--- config.mk ---
export PLATFORM = ihp-sg13g2
export DESIGN_NAME = gate_sweep_ctrl
export DESIGN_NICKNAME = d
export VERILOG_FILES = /design/src/rtl/gate_sweep_ctrl.sv
export SDC_FILE = /design/constraint.sdc
export NUM_CORES = 1
export LEC_CHECK = 0
export ABC_CLOCK_PERIOD_IN_PS = 1300
export BUFFER_PORTS_ARGS = -buffer_cell sg13g2_buf_2
export CORE_AREA = 20 20 83 86
export DETAILED_ROUTE_END_ITERATION = 8
export DIE_AREA = 0 0 103 106
export GPL_TIMING_DRIVEN = 0
export PLACE_DENSITY = 0.66
export SYNTH_ARGS = -nofsm -noshare
export SYNTH_HDL_FRONTEND = slang
export SYNTH_SLANG_ARGS = --single-unit
--- constraint.sdc ---
create_clock -name clk -period 1.3 [get_ports clk]
set_input_delay 0.195 -clock clk [delete_from_list [all_inputs] [get_ports clk]]
set_output_delay 0.195 -clock clk [all_outputs]
set_load 0.005 [all_outputs]
--- src/rtl/gate_sweep_ctrl.sv ---
// Truth-table sequencer for a 2-input combinational gate.
// Drives {a,b} = 00..11, waits SETTLE_CYCLES per vector, samples y and records mismatches.
module gate_sweep_ctrl #(
  parameter int unsigned SETTLE_CYCLES = 2,
  parameter logic [3:0]  TRUTH         = 4'b0110
) (
  input  logic       clk,
  input  logic       rst_n,
  input  logic       start,
  input  logic       abort,
  output logic       gate_a,
  output logic       gate_b,
  input  logic       gate_y,
  output logic       busy,
  output logic       done,
  output logic       pass,
  output logic [2:0] err_count,
  output logic       fail_valid,
  output logic [1:0] first_fail_idx
);

  localparam int unsigned CNT_W = 4;
  localparam int unsigned ERR_W = 3;
  localparam int unsigned IDX_W = 2;

  localparam logic [2:0] S_IDLE   = 3'd0;
  localparam logic [2:0] S_DRIVE  = 3'd1;
  localparam logic [2:0] S_SETTLE = 3'd2;
  localparam logic [2:0] S_SAMPLE = 3'd3;
  localparam logic [2:0] S_DONE   = 3'd4;

  logic [2:0]       r_state;
  logic [2:0]       w_state_nxt;
  logic [IDX_W-1:0] r_idx;
  logic [IDX_W-1:0] w_idx_nxt;
  logic [CNT_W-1:0] r_cnt;
  logic [CNT_W-1:0] w_cnt_nxt;
  logic [ERR_W-1:0] r_err;
  logic [ERR_W-1:0] w_err_nxt;
  logic             r_fail_valid;
  logic             w_fail_valid_nxt;
  logic [IDX_W-1:0] r_first_fail;
  logic [IDX_W-1:0] w_first_fail_nxt;
  logic             r_pass;
  logic             w_pass_nxt;
  logic             r_busy;
  logic             w_busy_nxt;
  logic             r_done;
  logic             r_gate_a;
  logic             r_gate_b;
  logic             w_mismatch;

  assign w_mismatch = gate_y ^ TRUTH[r_idx];

  // State register
  always_ff @(posedge clk or negedge rst_n) begin
    if (!rst_n) r_state <= S_IDLE;
    else        r_state <= w_state_nxt;
  end

  // Next-state and next datapath values; abort always wins while sweeping
  always_comb begin
    w_state_nxt      = r_state;
    w_idx_nxt        = r_idx;
    w_cnt_nxt        = r_cnt;
    w_err_nxt        = r_err;
    w_fail_valid_nxt = r_fail_valid;
    w_first_fail_nxt = r_first_fail;
    w_pass_nxt       = r_pass;
    case (r_state)
      S_IDLE: begin
        if (start && !abort) begin
          w_state_nxt      = S_DRIVE;
          w_idx_nxt        = '0;
          w_err_nxt        = '0;
          w_fail_valid_nxt = 1'b0;
          w_first_fail_nxt = '0;
          w_pass_nxt       = 1'b0;
        end
      end
      S_DRIVE: begin
        if (abort) begin
          w_state_nxt = S_IDLE;
          w_pass_nxt  = 1'b0;
        end else begin
          w_cnt_nxt   = CNT_W'(SETTLE_CYCLES);
          w_state_nxt = (SETTLE_CYCLES == 0) ? S_SAMPLE : S_SETTLE;
        end
      end
      S_SETTLE: begin
        if (abort) begin
          w_state_nxt = S_IDLE;
          w_pass_nxt  = 1'b0;
        end else if (r_cnt <= CNT_W'(1)) begin
          w_state_nxt = S_SAMPLE;
        end else begin
          w_cnt_nxt = r_cnt - CNT_W'(1);
        end
      end
      S_SAMPLE: begin
        if (abort) begin
          w_state_nxt = S_IDLE;
          w_pass_nxt  = 1'b0;
        end else begin
          if (w_mismatch) begin
            w_err_nxt = r_err + ERR_W'(1);
            if (!r_fail_valid) begin
              w_fail_valid_nxt = 1'b1;
              w_first_fail_nxt = r_idx;
            end
          end
          if (r_idx == IDX_W'(3)) begin
            w_state_nxt = S_DONE;
            w_pass_nxt  = (w_err_nxt == '0);
          end else begin
            w_idx_nxt   = r_idx + IDX_W'(1);
            w_state_nxt = S_DRIVE;
          end
        end
      end
      S_DONE:  w_state_nxt = S_IDLE;
      default: w_state_nxt = S_IDLE;
    endcase
  end

  assign w_busy_nxt = (w_state_nxt == S_DRIVE) || (w_state_nxt == S_SETTLE) ||
                      (w_state_nxt == S_SAMPLE);

  // Registered outputs; gate drive follows the vector being entered
  always_ff @(posedge clk or negedge rst_n) begin
    if (!rst_n) begin
      r_idx        <= '0;
      r_cnt        <= '0;
      r_err        <= '0;
      r_fail_valid <= 1'b0;
      r_first_fail <= '0;
      r_pass       <= 1'b0;
      r_busy       <= 1'b0;
      r_done       <= 1'b0;
      r_gate_a     <= 1'b0;
      r_gate_b     <= 1'b0;
    end else begin
      r_idx        <= w_idx_nxt;
      r_cnt        <= w_cnt_nxt;
      r_err        <= w_err_nxt;
      r_fail_valid <= w_fail_valid_nxt;
      r_first_fail <= w_first_fail_nxt;
      r_pass       <= w_pass_nxt;
      r_busy       <= w_busy_nxt;
      r_done       <= (w_state_nxt == S_DONE);
      r_gate_a     <= w_busy_nxt & w_idx_nxt[1];
      r_gate_b     <= w_busy_nxt & w_idx_nxt[0];
    end
  end

  assign gate_a         = r_gate_a;
  assign gate_b         = r_gate_b;
  assign busy           = r_busy;
  assign done           = r_done;
  assign pass           = r_pass;
  assign err_count      = r_err;
  assign fail_valid     = r_fail_valid;
  assign first_fail_idx = r_first_fail;

endmodule

# After elaboration in Yosys (flattened, before gate mapping)
# Index checks and enable logic that the tools add are counted.
# totals
ff_bits	20
latch_bits	0
ram_bits	0
rom_bits	0
input_bits	5
word_cells	87
memories	0
# classes
n_addsub	3
n_mul	0
div	0
n_lt_le_gt_ge	2
eq_ne	17
shift	0
muxes	36
bitwise_logic	3
n_reduce_logical	15
# op_table
op	n
2-to-1 mux 3 bit	10
2-to-1 mux 2 bit	8
!= test 2 bit, second input constant	7
== test 3 x 2 -> 1 bit, second input constant	4
2-to-1 mux 4 bit	3
one-hot mux 3 bit (4 select lines)	1
AND reduction 4 bit	3
one-hot mux 2 bit (2 select lines)	2
one-hot mux 4 bit (2 select lines)	1
2-to-1 mux 1 bit	7
== test 3 x 1 -> 1 bit, second input constant	2
logical NOT 3 bit	2
one-hot mux 3 bit (2 select lines)	1
AND reduction 5 bit	1
less-or-equal comparator 4 x 1 -> 1 bit, second input constant	1
nonzero test 2 bit	2
subtractor 4 x 1 -> 4 bit, second input constant	1
adder 3 x 1 -> 3 bit, second input constant	1
== test 3 bit, second input constant	1
less-than comparator 2 x 3 -> 1 bit, second input constant	1
!= test 3 bit, second input constant	1
one-hot mux 1 bit (3 select lines)	1
AND reduction 3 bit	1
nonzero test 3 bit	1
other kinds (11)	13

# Longest topological paths before layout
# Gate-level depths: netlist of run 1.
# logic_depth
depth_word	10
ltp_mapped	7
depth_no_buf	6

# Least setup slack after synthesis of run 1
# OpenSTA, ideal clock, no wires.
# synth_timing
path_type	register to register
start	register r_idx[0]
end	register r_err[2] (netlist: err_count[2])
t_arrival_ns	0.900
slack_ns	0.282
path_stages_with_launch	6
n_path_buf	0
path_cell_list	dfrbpq_1 -> xnor2_1 -> xnor2_1 -> nand3_1 -> a21o_1 -> a21o_1
# synth_between
elab_chain_cells	8
# synth_rtl
element	line_no	source
start, declared	34	logic [IDX_W-1:0] r_idx;
start signal, assigned	143	r_idx <= w_idx_nxt;
binary-select mux 1 bit (select 2 bit)	53	assign w_mismatch = gate_y ^ TRUTH[r_idx];
2-to-1 mux 1 bit (implied by the code)	53	
XOR 1 bit	53	
2-to-1 mux 3 bit	105	if (w_mismatch) begin
2-to-1 mux 3 bit	101	if (abort) begin
2-to-1 mux 3 bit	70	case (r_state)
2-to-1 mux 3 bit	101	
one-hot mux 3 bit (2 select lines)	70	
end signal, assigned	145	r_err <= w_err_nxt;
end, declared	38	logic [ERR_W-1:0] r_err;
# No other way between the ends. The select of a mux whose other input is x is not followed.
# A chain may end at the register's enable or synchronous reset.

# Worst setup path in the final report of run 1
# layout_timing
start	register r_state[0]
end	register r_err[2] (netlist: err_count[2])
# layout_between
elab_chain_cells	3
# layout_rtl
element	line_no	source
start, declared	32	logic [2:0] r_state;
start signal, assigned	58	else r_state <= w_state_nxt;
== test 3 x 2 -> 1 bit or logical NOT 3 bit (tied branches)	70	
!= test 2 bit (no line) or nonzero test 2 bit (tied branches)	--	
AND reduction 3 bit (no line)	--	
# Parallel ways exist; a longest one is shown, timed or not.

==> out/metrics.yaml, run 1 <==
rsz0062_at_grt: "false"
die-area_mm2: 0.0109
internal_power_uw: 1090
fp-row-count: 16
dr.pass1.iters: 4
io_pins: 16
worst_pin_slew_ns: 0.251
cts.sinks: 19
worstSetupStartpointType: "flop"
grt_max_degree: 9
seq_power_share: 0.663
drt_iter0_markers: 23
status: "completed"
ant_nets: 0
core_area_mm2: 0.00377
track_usage: 0.0409
antennaDiodeCount: 0
powerDensity_mw_per_mm2: 725
fin_nets: 133
place_inst: 121
ys.flop_type: "dfrbpq_1"
hold_class: "in2reg"
drv_fanout: 0
synth_warnings: 1
yosysTopAreaCell: "dfrbpq_1"
maxSlewViolCount: 0
place_hpwl_um: 2180
post-route-period-util: 0.933
syn_inst: 100
critPathKind: "reg2reg"
setup_viol: 0
htreeDepth: 2
fin_cells: 127
clockBufferDepth: 2
wl_metal2_um: 1420
cp-end-kind: "flop"
start_util: 0.453
p_leak_uw: 0.120
drive_above_1_share: 0.197
tapCellCount: 0
drv_cap: 0
clock-root-buffer: "buf_2"
metal3_length_um: 1340
area_delta_synth_final_pct: 13.9
wirelength_um: 2810
overflow: 0
syn_area_per_cell_um2: 17.1
grt_pass1_vias: 832
io_buffers: 15
cts_buffers: 5
slew_headroom: 0.900
antenna_found_initial: 0
die_w_um: 103
drc: 0
hold_viol_final: 0
synthesis.area_mm2: 0.00171
metal4_length_um: 51
grt_pass1_wl_um: 4790
yosysMostFrequentCell: "dfrbpq_1"
fin_tns_setup_ns: 0
ys_types: 23
power_frac_comb: 0.193
path_max_fanout: 8
drt-vias-per-instance: 6.34
synth_commonest_cells: "dfrbpq_1 (19), nand2_1 (12), o21ai_1 (11)"
die_h_um: 106
gp_congestion: 0.521
syn_nets: 105
synth_top_area_share: 0.544
wl_per_cell_um: 22.1
min_period_ns: 1.21
critical_path_required_ns: 1.38
p_clk_frac: 0.143
cts.clk_slew.worst_paths_ns: 0.05
swShare: 0.225
skew_ns: 0.00742
fmax_mhz: 825
vias: 805
p_switching_uw: 319
ir_drop_mv: 4.56
clkLatencyLatePin_ns: 0.19
yosysSeqAreaShare: 0.544
yosys_register_bits: 19
cp.arrival_ns: 1.29
cts_tree: "done"
synth_area_leaders: "dfrbpq_1 (54%), o21ai_1 (5.8%), nand2_1 (5.1%)"
-- cell families (layout without fill, tap and decap cells) --
logic type / after synthesis / after routing / synth area share
simple gates: 47 / 47 / 0.248
compound gates: 23 / 23 / 0.136
flops: 19 / 19 / 0.544
buf+inv: 7 / 34 / 0.0382
xor+xnor: 4 / 4 / 0.0339
-- registers in the layout (all words and copies together) (netlist names) --
register        cells
r_state             3
r_cnt               4
fail_valid          1
gate_a              1
busy                1
first_fail_idx      2
r_idx               2
err_count           3
pass                1
gate_b              1
-- worst paths after layout --
kind	start	depth (start not counted)	slack (ns)	to
max reg2reg	r_state[0]	7	0.09	err_count[2]
min	abort	3	0.27	r_state[0]
max in group asynchronous	rst_n	3	0.66	gate_a
min in group asynchronous	rst_n	2	0.33	r_idx[1]
min reg2reg	r_cnt[3]	1	0.29	r_cnt[3]
max	r_state[0]	7	0.09	err_count[2]
-- critical path, cell delays in order (launching register included) --
cell	delay, ns
dfrbpq_1	0.18
buf_4	0.07
buf_2	0.11
nand2b_1	0.14
nor4_1	0.22
nor2_2	0.14
a21o_1	0.13
a21o_1	0.11
-- power groups by stage --
stage / clock network (uW) / logic [uW] / registers, uW
2_1_floorplan: 0 / 187 / 944
3_3_place_gp: 0 / 254 / 949
3_5_place_dp: 0 / 270 / 951
4_1_cts: 207 / 274 / 937
5_1_grt: 231 / 309 / 943
6_report: 203 / 273 / 938
-- layout by cell type (no fill, tap or decap), types with 3 or more instances in the layout --
cell type,count
buf_2,22
dfrbpq_1,19
nand2_1,12
o21ai_1,11
inv_1,6
a21o_1,6
a21oi_1,5
nor3_1,5
nand3_1,5
nor2b_1,4
buf_1,4
nor2_1,3
and3_1,3
nand2b_1,3
or2_1,3
-- what timing repair did --
action                     in CTS  in global routing
hold buffers                    0                  0
setup buffers                   0                  0
resized for setup               2                  1
setup endpoints to repair       1                  3
-- final cells by class --
type / count / area (um^2)
clock inverter: 1 / 5.44
timing repair buffer: 21 / 183
buffer: 2 / 38.1
fill: 236 / 1830
clock buffer: 5 / 45.4
inverter: 5 / 27.2
sequential: 19 / 931
multi-input combinational: 74 / 719
-- layer usage --
layer,part of all wire,vias to the layer above,track usage
Metal5,0,-,0
Metal4,0.018,0,0
Metal3,0.48,16,0.0685
Metal2,0.51,374,0.0998
Metal1,-,415,-
-- metrics by stage --
stage	area, um^2	hold WS [ns]	worst slack [ns]	total power (uW)	util
after floorplan	1710	0.266	0.282	1130	-
after global placement	1850	0.279	0.153	1200	0.489
after detailed placement	1890	0.280	-0.0323	1220	0.501
after CTS	1950	0.250	0.0602	1420	0.516
after global routing	1950	0.262	0.0166	1480	0.516
final	1950	0.272	0.0873	1410	0.516
Note: power is estimated with default switching activity, not from simulation.
==> inputs of run 2 (changes only) <==
--- a/config.mk
+++ b/config.mk
@@ -5,7 +5,7 @@
 export SDC_FILE = /design/constraint.sdc
 export NUM_CORES = 1
 export LEC_CHECK = 0
-export ABC_CLOCK_PERIOD_IN_PS = 1300
+export ABC_CLOCK_PERIOD_IN_PS = 1210
 export BUFFER_PORTS_ARGS = -buffer_cell sg13g2_buf_2
 export CORE_AREA = 20 20 83 86
 export DETAILED_ROUTE_END_ITERATION = 8
==> constraint.sdc (replaced) <==
create_clock -name clk -period 1.21 [get_ports clk]
set_input_delay 0.1815 -clock clk [delete_from_list [all_inputs] [get_ports clk]]
set_output_delay 0.1815 -clock clk [all_outputs]
set_load 0.005 [all_outputs]
==> run 2 against run 1 <==
  * Sequential power up 8%
  * First-iteration DRC count is 8.7% higher
  * Fmax up 6.5%
  * Largest cell class unchanged
  * Core utilization increased by 0.72 points
  * Combinational power grew 12%
  * Highest routed layer unchanged
  * Flip-flop and latch count unchanged
  * Non-clock buffer count did not move
==> out/metrics.yaml, run 2 (synthesis gave the netlist of run 1 again) <==
status: "completed"
swShare: 0.226  # +0.000758
overflow: 0  # unchanged
drt-vias-per-instance: 6.27  # -1.1%
fmax_mhz: 878  # +6.5%
cts_tree: "done"
drc: 0  # unchanged
io_pins: 16  # unchanged
p_leak_uw: 0.119  # -0.81%
cts.sinks: 19  # unchanged
hold_class: "in2reg"
metal3_length_um: 1360  # +1.9%
power_frac_comb: 0.199  # +0.006
powerDensity_mw_per_mm2: 776  # +6.9%
drv_cap: 0  # unchanged
largest-register: "r_cnt"
postCtsHoldBufs: 0  # unchanged
p_switching_uw: 347  # +8.8%
p_clk_frac: 0.143  # about the same
internal_power_uw: 1190  # +8.3%
ir_drop_mv: 5.41  # +19%
drv_fanout: 0  # unchanged
dr.pass1.iters: 4  # unchanged
layout.cells.most_common_list: "buf_2 (22), dfrbpq_1 (19), nand2_1 (12)"
area_delta_synth_final_pct: 15.5
final_common_cell: "buf_2"
skew_ns: 0.00918  # +0.00175 ns
die_w_um: 103  # unchanged
clkLatencyLatePin_ns: 0.19  # about the same
cts_setup_buffers: 0  # unchanged
wl_per_cell_um: 22.4  # +1.2%
cts_resized: 3  # +1
maxSlewViolCount: 0  # unchanged
fp-row-count: 16  # unchanged
grt_max_degree: 9  # unchanged
fillers: 234  # -0.85%
antenna_found_initial: 0  # unchanged
hold_viol_final: 0  # unchanged
tapCellCount: 0  # unchanged
min_period_ns: 1.14  # -0.0738 ns
clockBufferDepth: 2  # unchanged
regArea_um2: 931  # unchanged
core_area_mm2: 0.00377  # unchanged
ant_nets: 0  # unchanged
multi_input_area_um2: 738  # +2.8%
vias: 796  # -1.1%
timing.hold.ws_ns: 0.272  # -0.0000740 ns
htreeDepth: 2  # unchanged
cts.clk_slew.worst_paths_ns: 0.05  # about the same
die-area_mm2: 0.0109  # unchanged
fin_nets: 133  # unchanged
seq_power_share: 0.658  # -0.005
p_total_uw: 1530  # +8.4%
fin_tns_setup_ns: 0  # unchanged
worstSetupStartpointType: "flop"
grt_pass1_vias: 835  # +0.36%
worst_pin_slew_ns: 0.236  # -0.0148 ns
path_max_fanout: 8  # unchanged
antennaDiodeCount: 0  # unchanged
cp.arrival_ns: 1.21  # -0.08 ns
drive_above_1_share: 0.236  # +0.0394
drt_iter0_markers: 25  # +8.7%
post-route-period-util: 0.941  # +0.00843
slew_headroom: 0.906  # +0.00592
largest_reg_flops: 4  # unchanged
wirelength_um: 2850  # +1.2%
cp-end-kind: "flop"
hp-start: "abort"
gp_congestion: 0.521  # unchanged
critical_path_required_ns: 1.28  # -0.10 ns
setup_viol: 0  # unchanged
metal4_length_um: 56  # +9.8%
critPathKind: "reg2reg"
track_usage: 0.0412  # +0.000289
start_util: 0.453  # unchanged
place_hpwl_um: 2180  # unchanged
startpoint: "r_state[0]"
die_h_um: 106  # unchanged
cts_buffers: 5  # unchanged
clock-root-buffer: "buf_2"
wl_metal2_um: 1430  # +0.21%
grt_pass1_wl_um: 4820  # +0.75%
r2r-start: "r_state[0]"
io_buffers: 15  # unchanged
[run 2: cell count changes in the layout (fill, tap and decap cells not counted)]
cell     delta
nor4_2      +1
buf_1       -1
nor2_2      +1
nor2_1      -1
buf_4       +1
nor2b_1     -1
nor4_1      -1
and2_1      -1
and2_2      +1
nor2b_2     +1
[run 2: cell type report]
type | count | area share
plain buffers | 2 | 0.0193
clock buffers | 5 | 0.0230
clock inverters | 1 | 0.00275
inverters | 5 | 0.0138
multi-input cells | 74 | 0.374
flip-flops and latches | 19 | 0.471
repair buffers | 21 | 0.0964
[run 2: worst max-delay path, stage by stage, from the launching register on]
cell and delay [ns]:
dfrbpq_1 0.19, buf_4 0.09, buf_4 0.11, and3_1 0.13, buf_8 0.08, buf_2 0.12, and2_2 0.14, a21o_1 0.08
nor2b_1 0.09
[run 2: power groups by stage]
stage	Combinational, uW	Clock [uW]	Sequential, uW
after global routing	343	248	1020
after global placement	273	0	1020
after CTS	295	223	1010
final	305	219	1010
after floorplan	201	0	1010
after detailed placement	290	0	1020
[run 2: path summary, 6_finish.rpt]
kind / end / slack, ns / cells after the start
min reg2reg: r_cnt[3] / 0.29 / 1
max reg2reg: gate_a / 0.07 / 8
max in group asynchronous: gate_a / 0.59 / 3
max: gate_a / 0.07 / 8
min: r_state[0] / 0.27 / 3
min in group asynchronous: r_idx[1] / 0.32 / 2
[run 2: metal layers]
metal   up-vias  track usage  part of all wire
Metal1      414            -                 -
Metal2      369        0.101              0.50
Metal3       13       0.0685              0.48
Metal4        0            0             0.020
Metal5        -            0                 0
[run 2: metrics by stage]
step / utilization / cell area, um^2 / cells / setup WS, ns
after floorplan: - / 1710 / 100 / 0.192
after global placement: 0.489 / 1850 / 115 / 0.0762
after detailed placement: 0.501 / 1890 / 121 / -0.122
after CTS: 0.516 / 1950 / 127 / 0.00557
after global routing: 0.524 / 1980 / 127 / -0.00641
final: 0.524 / 1980 / 127 / 0.0711
